### config.mk
export PLATFORM = asap7
export DESIGN_NAME = tone_gen_poly
export DESIGN_NICKNAME = d
export VERILOG_FILES = /design/src/rtl/piano_pkg.sv /design/src/rtl/key_prio_enc.sv /design/src/rtl/tone_gen_poly.sv
export SDC_FILE = /design/constraint.sdc
export NUM_CORES = 1
export LEC_CHECK = 0
export BUFFER_PORTS_ARGS = -buffer_cell BUFx2_ASAP7_75t_R
export CAP_MARGIN = 20
export CORE_MARGIN = 2.5
export CORE_UTILIZATION = 25
export CORNER = BC
export CTS_BUF_LIST = BUFx8_ASAP7_75t_R
export DETAILED_ROUTE_END_ITERATION = 7
export HOLD_SLACK_MARGIN = 10.0
export SYNTH_ARGS = -nofsm -noshare
export SYNTH_HDL_FRONTEND = slang
export SYNTH_HIERARCHICAL = 1
export SYNTH_MINIMUM_KEEP_SIZE = 0
export SYNTH_SLANG_ARGS = --single-unit
### constraint.sdc
# times in ps, capacitances in fF
create_clock -name clk -period 650 [get_ports clk]
set_input_delay 32.5 -clock clk [delete_from_list [all_inputs] [get_ports clk]]
set_output_delay 32.5 -clock clk [all_outputs]
set_load 5 [all_outputs]
### src/rtl/piano_pkg.sv
// rtl/piano_pkg.sv - shared types and pitch table for the piano tone generator
//
// Purpose : FSM state type and the C4..B4 half-period table at a 25 MHz clock.
// Ports   : none (package).

package piano_pkg;

    typedef enum logic [1:0] {
        IDLE  = 2'd0,
        PLAY  = 2'd1,
        DRAIN = 2'd2
    } state_t;

    localparam int NUM_BASE = 12;

    // Half-period in clock cycles for key 0 (C4) .. key 11 (B4) at 25 MHz.
    localparam logic [15:0] BASE [0:NUM_BASE-1] = '{
        16'd47777, 16'd45097, 16'd42566, 16'd40176,
        16'd37921, 16'd35793, 16'd33784, 16'd31887,
        16'd30098, 16'd28409, 16'd26814, 16'd25309
    };

    // Table lookup that stays in range for any 4-bit index; indices past the
    // table clamp to the top entry.
    function automatic logic [15:0] base_half_period(input logic [3:0] idx);
        logic [15:0] r;
        r = BASE[NUM_BASE-1];
        for (int i = 0; i < NUM_BASE; i++) begin
            if (idx == i[3:0]) begin
                r = BASE[i];
            end
        end
        return r;
    endfunction

endpackage

### src/rtl/key_prio_enc.sv
// rtl/key_prio_enc.sv - highest-pressed-key priority encoder
//
// Purpose : combinational; reports whether any key is down and the index of
//           the highest set key.
// Ports   : keys [NUM_KEYS] in  - debounced key vector, bit i = key i
//           any            out - at least one key pressed
//           sel  [4]       out - index of highest pressed key (0 when none)

module key_prio_enc
    import piano_pkg::*;
#(
    parameter int NUM_KEYS = 12
) (
    input  logic [NUM_KEYS-1:0] keys,
    output logic                any,
    output logic [3:0]          sel
);

    always_comb begin
        sel = 4'd0;
        // Later iterations override earlier ones, so the highest set bit wins.
        for (int i = 0; i < NUM_KEYS; i++) begin
            if (keys[i]) begin
                sel = i[3:0];
            end
        end
        any = |keys;
    end

endmodule

### src/rtl/tone_gen_poly.sv
// rtl/tone_gen_poly.sv - octave-shifted square-wave piano tone generator
//
// Purpose : drives the speaker with a square wave whose half-period is
//           BASE[highest key] >> octave. Pitch changes and stops only at a
//           half-period boundary, so no runt pulses reach the speaker.
// Ports   : clk       in  - system clock
//           reset     in  - synchronous, active-high
//           keys      in  - debounced key vector, bit i = key i
//           octave    in  - octave-up shift applied to the table entry
//           mute      in  - forces speaker low, tone timing keeps running
//           speaker   out - square-wave tone
//           counter   out - position within current half-period
//           note_idx  out - key index currently sounding
//           active    out - high while a tone is playing or draining

module tone_gen_poly
    import piano_pkg::*;
#(
    parameter int NUM_KEYS = 12,
    parameter int CNT_W    = 16,
    parameter int OCT_W    = 3,
    parameter int CLK_HZ   = 25_000_000
) (
    input  logic                clk,
    input  logic                reset,
    input  logic [NUM_KEYS-1:0] keys,
    input  logic [OCT_W-1:0]    octave,
    input  logic                mute,
    output logic                speaker,
    output logic [CNT_W-1:0]    counter,
    output logic [3:0]          note_idx,
    output logic                active
);

    // The pitch table is only meaningful at 25 MHz and needs 16 counter bits.
    if (CNT_W < 16 || CLK_HZ != 25_000_000) begin : g_bad_params
        $error("tone_gen_poly: table requires CLK_HZ=25_000_000 and CNT_W>=16");
    end

    state_t             state, state_n;
    logic [CNT_W-1:0]   period, period_n;
    logic [CNT_W-1:0]   counter_n;
    logic [3:0]         note_n;
    logic               tone, tone_n;

    logic               any;
    logic [3:0]         sel;
    logic [CNT_W-1:0]   pend;
    logic               terminal;

    key_prio_enc #(
        .NUM_KEYS (NUM_KEYS)
    ) u_prio (
        .keys (keys),
        .any  (any),
        .sel  (sel)
    );

    // Candidate half-period, recomputed every cycle but only latched at a
    // boundary (or on the first press from IDLE).
    assign pend     = CNT_W'(base_half_period(sel)) >> octave;
    assign terminal = (counter == period - CNT_W'(1));

    always_ff @(posedge clk) begin
        if (reset) begin
            state    <= IDLE;
            counter  <= '0;
            period   <= '0;
            tone     <= 1'b0;
            note_idx <= 4'd0;
        end else begin
            state    <= state_n;
            counter  <= counter_n;
            period   <= period_n;
            tone     <= tone_n;
            note_idx <= note_n;
        end
    end

    always_comb begin
        state_n   = state;
        counter_n = counter;
        period_n  = period;
        tone_n    = tone;
        note_n    = note_idx;
        case (state)
            IDLE: begin
                counter_n = '0;
                tone_n    = 1'b0;
                if (any) begin
                    state_n  = PLAY;
                    period_n = pend;
                    note_n   = sel;
                    tone_n   = 1'b1;
                end
            end
            PLAY, DRAIN: begin
                if (terminal) begin
                    counter_n = '0;
                    if (!any) begin
                        // Keys up at a boundary ends the note here, whether
                        // the release came earlier (DRAIN) or on this very
                        // cycle (PLAY).
                        tone_n  = 1'b0;
                        state_n = IDLE;
                    end else begin
                        tone_n   = ~tone;
                        period_n = pend;
                        note_n   = sel;
                        state_n  = PLAY;
                    end
                end else begin
                    counter_n = counter + CNT_W'(1);
                    // A re-press while draining simply resumes; the running
                    // half-period is never restarted.
                    state_n   = any ? PLAY : DRAIN;
                end
            end
            default: begin
                state_n = IDLE;
            end
        endcase
    end

    assign speaker = tone & ~mute;
    assign active  = (state != IDLE);

endmodule

==> flow_metrics.env, run 1 <==
export IMPL_status="complete, no violations"
export IMPL_max_freq_mhz=2631
export IMPL_grt_pass1_vias=4385
export IMPL_power_switching_mw=0.09597
export IMPL_required_ps=679
export IMPL_combPwrFrac=0.373
export IMPL_start_kind="input pin"
export IMPL_crit_chain="BUFx2 -> OR4x1 -> BUFx3 -> INVx1 -> AND2x2 -> INVx1 -> AO21x1 -> OA211x2 -> OR3x1 -> NAND2x1 -> OA211x2 -> AND4x1 -> AO21x1"
export IMPL_period_needed_ps=380.1
export IMPL_clock_root_buffer="BUFx8"
export IMPL_finalHoldViolCount=0
export IMPL_clk_latency_ps=37
export IMPL_seq_area_sq_um=11.37
export IMPL_intPower_mw=0.1880
export IMPL_crit_type="in2reg"
export IMPL_first_pass_iters=4
export IMPL_num_rows=57
export IMPL_syn_num_nets=581
export IMPL_critPathMaxStageDelay_ps=68
export IMPL_vdd_drop_max_mv=1.965
export IMPL_final_common_cell="AO21x1"
export IMPL_wl_per_cell_um=2.106
export IMPL_fill_cells=1125
export IMPL_die_h_um=20.82
export IMPL_worst_ep_arrival_time_ps=410
export IMPL_track_usage=0.03781
export IMPL_drtIter0Drc=197
export IMPL_total_power_mw=0.2840
export IMPL_finalCritPeriodShare=0.5847
export IMPL_synth_avg_cell_area_sq_um=0.1112
export IMPL_overflow=0
export IMPL_fin_worst_skew_ps=1.821
export IMPL_ys_seq_area_frac=0.1817
export IMPL_cts_resized=0
export IMPL_core_area_sq_um=242.7
export IMPL_endpoint_kind="register"
export IMPL_tightestPinTransition_ps=137.0
export IMPL_drc=0
export IMPL_finalMaxSlewViolations=0
export IMPL_synthToLayoutAreaGrowth_pct=4.729
export IMPL_critPathMaxFanout=43
export IMPL_finalNetCount=573
export IMPL_cap_violations=0
export IMPL_ys_ff_latch=39
export IMPL_crit_slowest_cell="INVx1"
export IMPL_cts_buffer_depth=2
export IMPL_io_pins=40
export IMPL_drive_gt1_frac=0.3399
export IMPL_rsz0062_at_grt="false"
export IMPL_ys_flop_type="DFFHQNx1"
export IMPL_port_buffers=39
export IMPL_p_per_area_nw_per_um2=4333
export IMPL_start_util=0.2579
export IMPL_cts_tree="built"
export IMPL_power_frac_clock=0.266
export IMPL_drtAntennaViolNets=0
export IMPL_hp_class="in2reg"
export IMPL_p_leak_nw=41.68
export IMPL_netlist_area_sq_um=62.59
export IMPL_path_delay_family="simple AND/OR/NAND/NOR gates"
export IMPL_die_area_sq_um=433.6
export IMPL_clock_sinks=39
export IMPL_h_tree_depth=2
export IMPL_grt_max_degree=44
export IMPL_layout_common_cells="AO21x1 (60), INVx1 (49), DFFHQNx1 (39), BUFx2 (39), NOR2x1 (38)"
export IMPL_multi_input_area_sq_um=44.56
export IMPL_timing_critical_path_buf_inv=4
export IMPL_cts_hold_buf=0
export IMPL_fp_dieW_um=20.82
export IMPL_pwr_share_seq=0.361
export IMPL_syn_inst=563
export IMPL_dp_hpwl_um=994.1
export IMPL_synth_async_reset_ratio=0
export IMPL_setup_viol=0
export IMPL_vias=5068
export IMPL_max_slew_margin_rel=0.5720
export IMPL_synth_cell_types=45
export IMPL_grt_pass1_wl_um=2248
export IMPL_vias_per_cell=7.564
export IMPL_clk_pin_slew_worst_paths_ps=13
export IMPL_n_antenna_cell=0
export IMPL_cts_buffers=5
export IMPL_post_cts_repair_setup_buffers=0
export IMPL_yosys_warnings=33
export IMPL_switching_share=0.3379
export IMPL_tns_ps=0
export IMPL_gp_congestion=0.5533
export IMPL_wl_um=1411
## power groups by stage
stage	Combinational [mW]	Sequential (mW)	Clock, mW
global route	0.111	0.103	0.0792
global placement	0.106	0.105	0
CTS	0.106	0.102	0.0766
finish	0.106	0.102	0.0756
detailed placement	0.106	0.105	0
floorplan	0.101	0.103	0
## worst reg2reg max path: cells and delay by family, from the launching register on
family,cells,stage delay [ps]
and+or+nand+nor,4,180
xor gates and xnor gates,1,26
DFF,1,56
AOI/OAI and AO/OA,3,100
## Yosys cell counts (2+ instances only)
cell,n,share of area
NAND3x1,2,0.0051
AO21x1,60,0.084
AND4x2,8,0.015
DFFHQNx1,39,0.18
AND5x1,11,0.020
AO221x1,7,0.016
OR4x1,5,0.0082
AO22x1,4,0.0084
AO32x1,12,0.022
AOI211x1,9,0.025
INVx1,49,0.034
BUFx3,5,0.0070
XNOR2x2,11,0.028
OA211x2,27,0.050
AND2x2,22,0.031
NOR2x1,38,0.053
AND3x1,30,0.042
AOI21x1,10,0.019
AND4x1,16,0.026
OR2x2,15,0.021
OAI22x1,2,0.0047
OA21x2,24,0.039
OR3x1,33,0.046
BUFx2,46,0.054
AO21x2,12,0.020
XOR2x2,10,0.026
OAI21x1,9,0.017
OR5x1,3,0.0056
AOI22x1,2,0.0047
BUFx6f,2,0.0047
OA33x2,2,0.0047
NAND2x1,23,0.032
AND5x2,3,0.014
## logic make-up after synthesis
kind of cell,count (synthesis),share of synthesized area
compound gates,184,0.3270
flops,39,0.1817
simple gates,212,0.3254
xor+xnor,23,0.05940
buf+inv,105,0.1065
## through the flow
step / setup slack, ps / cell area [sq um] / std cells / hold slack, ps / utilization
global route: 255.6 / 65.55 / 670 / 32.40 / 0.2701
finish: 269.9 / 65.55 / 670 / 29.73 / 0.2701
floorplan: 344.7 / 62.59 / 563 / 39.10 / -
detailed placement: 225.4 / 64.39 / 662 / 40.28 / 0.2653
global placement: 224.5 / 64.39 / 662 / 40.90 / 0.2653
CTS: 271.0 / 65.55 / 670 / 31.03 / 0.2701
## layout make-up
| class | count | share of cell area |
|---|---|---|
| multi-input combinational | 419 | 0.6797 |
| sequential | 39 | 0.1735 |
| tap | 114 | 0.05071 |
| timing repair buffer | 40 | 0.04471 |
| inverter | 50 | 0.03359 |
| clock buffer | 5 | 0.01335 |
| clock inverter | 3 | 0.004448 |
## state kept, by name (all words and copies together) (netlist names)
register and count:
counter 16, note_idx 4, period 16, state 2, tone 1
## final timing paths
path	start	to	slack, ps	cells past startpoint
max	keys[11]	period[11]$_SDFFE_PP0P_	270	13
min	reset	note_idx[2]$_SDFFE_PP0P_	30	2
max reg2reg	period[0]$_SDFFE_PP0P_	period[9]$_SDFFE_PP0P_	280	8
min reg2reg	note_idx[1]$_SDFFE_PP0P_	note_idx[1]$_SDFFE_PP0P_	41	1
## metal layers
layer  global-route usage  vias up  wire, um
M5               0.006773        0        26
M4                0.01286       22       128
M6                      0        0         0
M3                0.06644      271       637
M7                      0        -         0
M2                0.09795     2756       619
M1                      -     2019         -
Note: power is estimated with default switching activity, not from simulation.
==> inputs of run 2 (changes only) <==
ABC_AREA = 1   (was unset)
clock period = 390 ps   (was 650 ps; I/O delays follow)
==> flow_metrics.env, run 2 <==
export IMPL_status="complete, no violations"
export IMPL_switching_share=0.3653
export IMPL_ys_flop_type="DFFHQNx1"
export IMPL_drtAntennaViolNets=0
export IMPL_clock_root_buffer="BUFx8"
export IMPL_synthToLayoutAreaGrowth_pct=7.651
export IMPL_max_slew_margin_rel=0.5437
export IMPL_clk_pin_slew_worst_paths_ps=12
export IMPL_syn_num_nets=571
export IMPL_ys_seq_area_frac=0.1776
export IMPL_cts_buffer_depth=2
export IMPL_top_regs="counter: 16 flops, period: 16 flops, note_idx: 4 flops"
export IMPL_crit_slowest_cell="DFFHQNx1"
export IMPL_pwr_share_seq=0.327
export IMPL_combPwrFrac=0.408
export IMPL_max_freq_mhz=3108
export IMPL_period_needed_ps=321.7
export IMPL_path_delay_family="simple AND/OR/NAND/NOR gates"
export IMPL_reg2reg_depth=12
export IMPL_power_switching_mw=0.1852
export IMPL_final_common_cell="INVx1"
export IMPL_timing_critical_path_buf_inv=1
export IMPL_fin_worst_skew_ps=2.684
export IMPL_required_ps=415
export IMPL_yosys_warnings=33
export IMPL_critPathMaxFanout=10
export IMPL_wl_m4_um=93
export IMPL_setup_ws_ps=68.29
export IMPL_netlist_area_sq_um=64.04
export IMPL_crit_chain="NAND2x2 -> NOR2x2 -> NAND2x2 -> NOR2x2 -> XOR2x2 -> OAI21x1 -> NOR2x1 -> NAND2x1 -> OAI21x1 -> BUFx3 -> NAND3x1 -> AOI21x1"
export IMPL_gp_congestion=0.5333
export IMPL_crit_type="reg2reg"
export IMPL_tns_ps=0
export IMPL_finalNetCount=593
export IMPL_dr_wl_m3_um=537
export IMPL_clk_latency_ps=38
export IMPL_synthTopCellsByCount="INVx1 (74), OAI21x1 (74), NAND2x1 (72)"
export IMPL_finalHoldViolCount=0
export IMPL_synth_top_cells_by_area="DFFHQNx1 (18%), OAI21x1 (13%), AOI21x1 (11%)"
export IMPL_synth_cell_types=35
export IMPL_cts_hold_buf=0
export IMPL_tightestPinTransition_ps=146.0
export IMPL_grt_pass1_wl_um=1931
export IMPL_cts_resized=0
export IMPL_syn_inst=553
export IMPL_drtIter0Drc=73
export IMPL_finalMaxSlewViolations=0
export IMPL_drive_gt1_frac=0.2049
export IMPL_r2r_start="period[1]$_SDFFE_PP0P_"
export IMPL_io_pins=40
export IMPL_hp_class="in2reg"
export IMPL_r2r_end="period[13]$_SDFFE_PP0P_"
export IMPL_first_pass_iters=2
export IMPL_clock_sinks=39
export IMPL_core_area_sq_um=249.5
export IMPL_pre_cts_ws_ps=68.53
export IMPL_intPower_mw=0.3217
export IMPL_grt_max_degree=30
export IMPL_die_area_sq_um=441.2
export IMPL_num_rows=58
export IMPL_p_leak_nw=41.77
export IMPL_cp_depth=12
export IMPL_overflow=0
export IMPL_h_tree_depth=2
export IMPL_finalCritPeriodShare=0.8249
export IMPL_cts_buffers=5
export IMPL_vias=4217
export IMPL_synth_top_area_cell="DFFHQNx1"
export IMPL_wl_um=1178
export IMPL_synth_async_reset_ratio=0
export IMPL_rsz0062_at_grt="false"
export IMPL_cap_violations=0
export IMPL_synth_avg_cell_area_sq_um=0.1158
export IMPL_ys_ff_latch=39
export IMPL_fp_dieW_um=21.00
export IMPL_critPathMaxStageDelay_ps=57
export IMPL_crit_end="period[13]$_SDFFE_PP0P_"
export IMPL_layout_common_cells="INVx1 (75), OAI21x1 (74), NAND2x1 (72)"
export IMPL_setup_viol=0
export IMPL_post_cts_repair_setup_buffers=0
export IMPL_p_per_area_nw_per_um2=7355
export IMPL_start_util=0.2567
export IMPL_wl_per_cell_um=1.702
export IMPL_grt_pass1_vias=3955
export IMPL_reg2reg_slack_ps=68
export IMPL_n_antenna_cell=0
export IMPL_worst_ep_arrival_time_ps=347
export IMPL_endpoint_kind="register"
export IMPL_vias_per_cell=6.094
export IMPL_vdd_drop_max_mv=3.410
export IMPL_port_buffers=39
export IMPL_track_usage=0.03290
export IMPL_drc=0
export IMPL_cts_tree="built"
export IMPL_die_h_um=21.00
export IMPL_dp_hpwl_um=979.5
export IMPL_start_kind="register"
export IMPL_m2_length_um=537
export IMPL_critPathLaunch="period[1]$_SDFFE_PP0P_"
export IMPL_synth_top_area_frac=0.1776
export IMPL_power_frac_clock=0.265
run 2: cell count changes in the layout (fill, tap and decap cells not counted), moves of 15 or more:
cell | before | now
AOI21x1 | 10 | 59
NAND2x1 | 23 | 72
OA21x2 | 24 | 6
AND3x1 | 30 | 9
OA211x2 | 27 | 2
OAI21x1 | 9 | 74
AND4x1 | 16 | 1
INVx1 | 49 | 75
AO21x1 | 60 | 19
OR3x1 | 33 | 1
NAND3x1 | 2 | 33
NOR2x1 | 38 | 56
run 2: cell type report:
class / count / area (sq um)
Fill cell: 1157 / 180.5
Multi-Input combinational cell: 408 / 46.10
Sequential cell: 39 / 11.37
Timing Repair Buffer: 46 / 3.514
Tap cell: 116 / 3.383
Inverter: 75 / 3.295
Clock buffer: 7 / 1.225
Clock inverter: 1 / 0.04374
run 2: routing by layer:
| metal | part of all wire | track usage | vias up |
|---|---|---|---|
| M1 | - | - | 1834 |
| M2 | 0.46 | 0.08323 | 2273 |
| M3 | 0.46 | 0.06115 | 97 |
| M4 | 0.079 | 0.01168 | 13 |
| M5 | 0.0068 | 0.003630 | 0 |
| M6 | 0 | 0 | 0 |
| M7 | 0 | 0 | - |
run 2: kinds of logic after synthesis:
kind of cell | share of synthesized area
xor gates and xnor gates | 0.08333
and+or+nand+nor | 0.3349
buffers and inverters | 0.1025
AOI/OAI and AO/OA | 0.3017
DFF | 0.1776
run 2: tightest hold or removal path, stage by stage:
cell and delay [ps]:
BUFx2 11, BUFx3 30, AOI21x1 11
run 2: per-stage QoR:
step | total power [mW] | hold WS [ps] | utilization | cell area (sq um) | std cells
floorplan | 0.3638 | 26.08 | - | 64.04 | 553
detailed placement | 0.3790 | 42.09 | 0.2712 | 67.67 | 684
finish | 0.5070 | 25.26 | 0.2763 | 68.93 | 692
global route | 0.5252 | 28.55 | 0.2763 | 68.93 | 692
CTS | 0.5112 | 28.23 | 0.2763 | 68.93 | 692
global placement | 0.3787 | 42.08 | 0.2712 | 67.67 | 684
run 2: power groups by stage:
stage / Combinational [mW] / Sequential (mW) / Clock [mW]
after detailed placement: 0.209 / 0.170 / 0
final: 0.207 / 0.166 / 0.135
after global routing: 0.218 / 0.166 / 0.141
after CTS: 0.209 / 0.166 / 0.137
after global placement: 0.208 / 0.170 / 0
after floorplan: 0.196 / 0.168 / 0
run 2: worst min path at each step:
| stage | from | to | slack, ps | cells after the start |
|---|---|---|---|---|
| finish | reset | counter[14]$_SDFFE_PP0P_ | 25 | 3 |
| global placement | counter[8]$_SDFFE_PP0P_ | counter[8]$_SDFFE_PP0P_ | 42 | 1 |
| detailed placement | counter[8]$_SDFFE_PP0P_ | counter[8]$_SDFFE_PP0P_ | 42 | 1 |
| global route | reset | counter[6]$_SDFFE_PP0P_ | 29 | 3 |
| floorplan | reset | counter[10]$_SDFFE_PP0P_ | 26 | 2 |
| CTS | reset | counter[5]$_SDFFE_PP0P_ | 28 | 3 |
==> inputs of run 3 (changes only) <==
clock period = 300 ps   (was 390 ps; I/O delays follow)
==> flow_metrics.env, run 3 (synthesis gave the netlist of run 2 again) <==
export IMPL_cts_buffer_depth=2
export IMPL_grt_max_degree=30
export IMPL_core_area_sq_um=249.5
export IMPL_num_rows=58
export IMPL_m2_length_um=538
export IMPL_wl_um=1170
export IMPL_period_needed_ps=281.6
export IMPL_hp_class="in2reg"
export IMPL_fp_dieW_um=21.00
export IMPL_start_kind="register"
export IMPL_finalNetCount=603
export IMPL_power_frac_clock=0.245
export IMPL_n_antenna_cell=0
export IMPL_max_freq_mhz=3551
export IMPL_vdd_drop_max_mv=3.815
export IMPL_fin_worst_skew_ps=1.933
export IMPL_post_cts_repair_setup_buffers=0
export IMPL_utilization=0.2792
export IMPL_clock_sinks=39
export IMPL_dpl_cell_area_sq_um=68.54
export IMPL_vias=4246
export IMPL_worst_ep_arrival_time_ps=307
export IMPL_total_power_mw=0.6455
export IMPL_setup_ws_ps=18.40
export IMPL_grt_pass1_wl_um=1932
export IMPL_port_buffers=39
export IMPL_dp_hpwl_um=989.1
export IMPL_overflow=0
export IMPL_clock_root_buffer="BUFx8"
export IMPL_top_regs="counter: 16 flops, period: 16 flops, note_idx: 4 flops"
export IMPL_cts_resized=0
export IMPL_clk_pin_slew_worst_paths_ps=14
export IMPL_power_switching_mw=0.2500
export IMPL_dp_cells=694
export IMPL_grt_pass1_vias=4020
export IMPL_setup_viol=0
export IMPL_cap_violations=0
export IMPL_postLayoutCellArea_sq_um=69.65
export IMPL_required_ps=325
export IMPL_tightestPinTransition_ps=116.7
export IMPL_cts_hold_buf=0
export IMPL_clk_latency_ps=37
export IMPL_holdWs_ps=20.60
export IMPL_cts_buffers=5
export IMPL_drtIter0Drc=100
export IMPL_synthToLayoutAreaGrowth_pct=8.767
export IMPL_tns_ps=0
export IMPL_drive_gt1_frac=0.2201
export IMPL_crit_type="reg2reg"
export IMPL_gp_congestion=0.5334
export IMPL_io_pins=40
export IMPL_p_per_area_nw_per_um2=9268
export IMPL_h_tree_depth=2
export IMPL_cts_tree="built"
export IMPL_first_pass_iters=2
export IMPL_combPwrFrac=0.424
export IMPL_intPower_mw=0.3954
export IMPL_die_area_sq_um=441.2
export IMPL_wl_per_cell_um=1.667
export IMPL_vias_per_cell=6.048
export IMPL_switching_share=0.3873
export IMPL_finalHoldViolCount=0
export IMPL_rsz0062_at_grt="false"
export IMPL_drtAntennaViolNets=0
export IMPL_finalMaxSlewViolations=0
export IMPL_die_h_um=21.00
export IMPL_track_usage=0.03270
export IMPL_wl_m4_um=84
export IMPL_fin_cells=702
export IMPL_dr_wl_m3_um=533
export IMPL_start_util=0.2567
export IMPL_status="complete, no violations"
export IMPL_pre_cts_ws_ps=22.83
export IMPL_layout_common_cells="INVx1 (74), OAI21x1 (74), NAND2x1 (72)"
export IMPL_pwr_share_seq=0.331
export IMPL_p_leak_nw=42.63
export IMPL_drc=0
export IMPL_max_slew_margin_rel=0.6354
export IMPL_endpoint_kind="register"
export IMPL_critPathMaxFanout=20
export IMPL_finalCritPeriodShare=0.9387
run 3: worst max-delay path, cell delays in order, from the launching register on:
cell,delay (ps)
DFFHQNx1,52
NAND2x2,26
NOR3x1,34
XOR2x2,32
XOR2x2,26
INVx1,7
NOR2x1,9
NAND2x1,8
OAI21x1,16
BUFx6f,23
NAND3x1,12
AOI21x1,10
run 3: final cells by class:
class                      count  area (sq um)
multi-input combinational    408         46.10
sequential                    39         11.37
tap                          116         3.383
fill                        1167         179.8
inverter                      75         3.295
timing repair buffer          56         4.389
clock inverter                 3        0.2333
clock buffer                   5        0.8748
run 3: worst paths after layout:
path	start	slack, ps	endpoint	cells after the start
hold / removal	keys[0]	21	state[1]$_SDFFE_PP0P_	5
hold reg to reg	counter[8]$_SDFFE_PP0P_	43	counter[8]$_SDFFE_PP0P_	1
setup reg to reg	period[2]$_SDFFE_PP0P_	18	period[0]$_SDFFE_PP0P_	11
setup / recovery	period[2]$_SDFFE_PP0P_	18	period[0]$_SDFFE_PP0P_	11
run 3: power groups by stage:
stage          registers, mW  clock network [mW]  logic, mW
6_report               0.214               0.158      0.274
5_1_grt                0.214               0.165      0.288
4_1_cts                0.214               0.160      0.276
3_5_place_dp           0.220                   0      0.276
3_3_place_gp           0.220                   0      0.275
2_1_floorplan          0.219                   0      0.254
run 3: per-layer routing:
| metal | GRT usage | vias up | part of all wire |
|---|---|---|---|
| M1 | - | 1853 | - |
| M2 | 0.08064 | 2285 | 0.46 |
| M3 | 0.06176 | 96 | 0.46 |
| M4 | 0.01124 | 12 | 0.072 |
| M5 | 0.004991 | 0 | 0.011 |
| M6 | 0 | 0 | 0 |
| M7 | 0 | - | 0 |
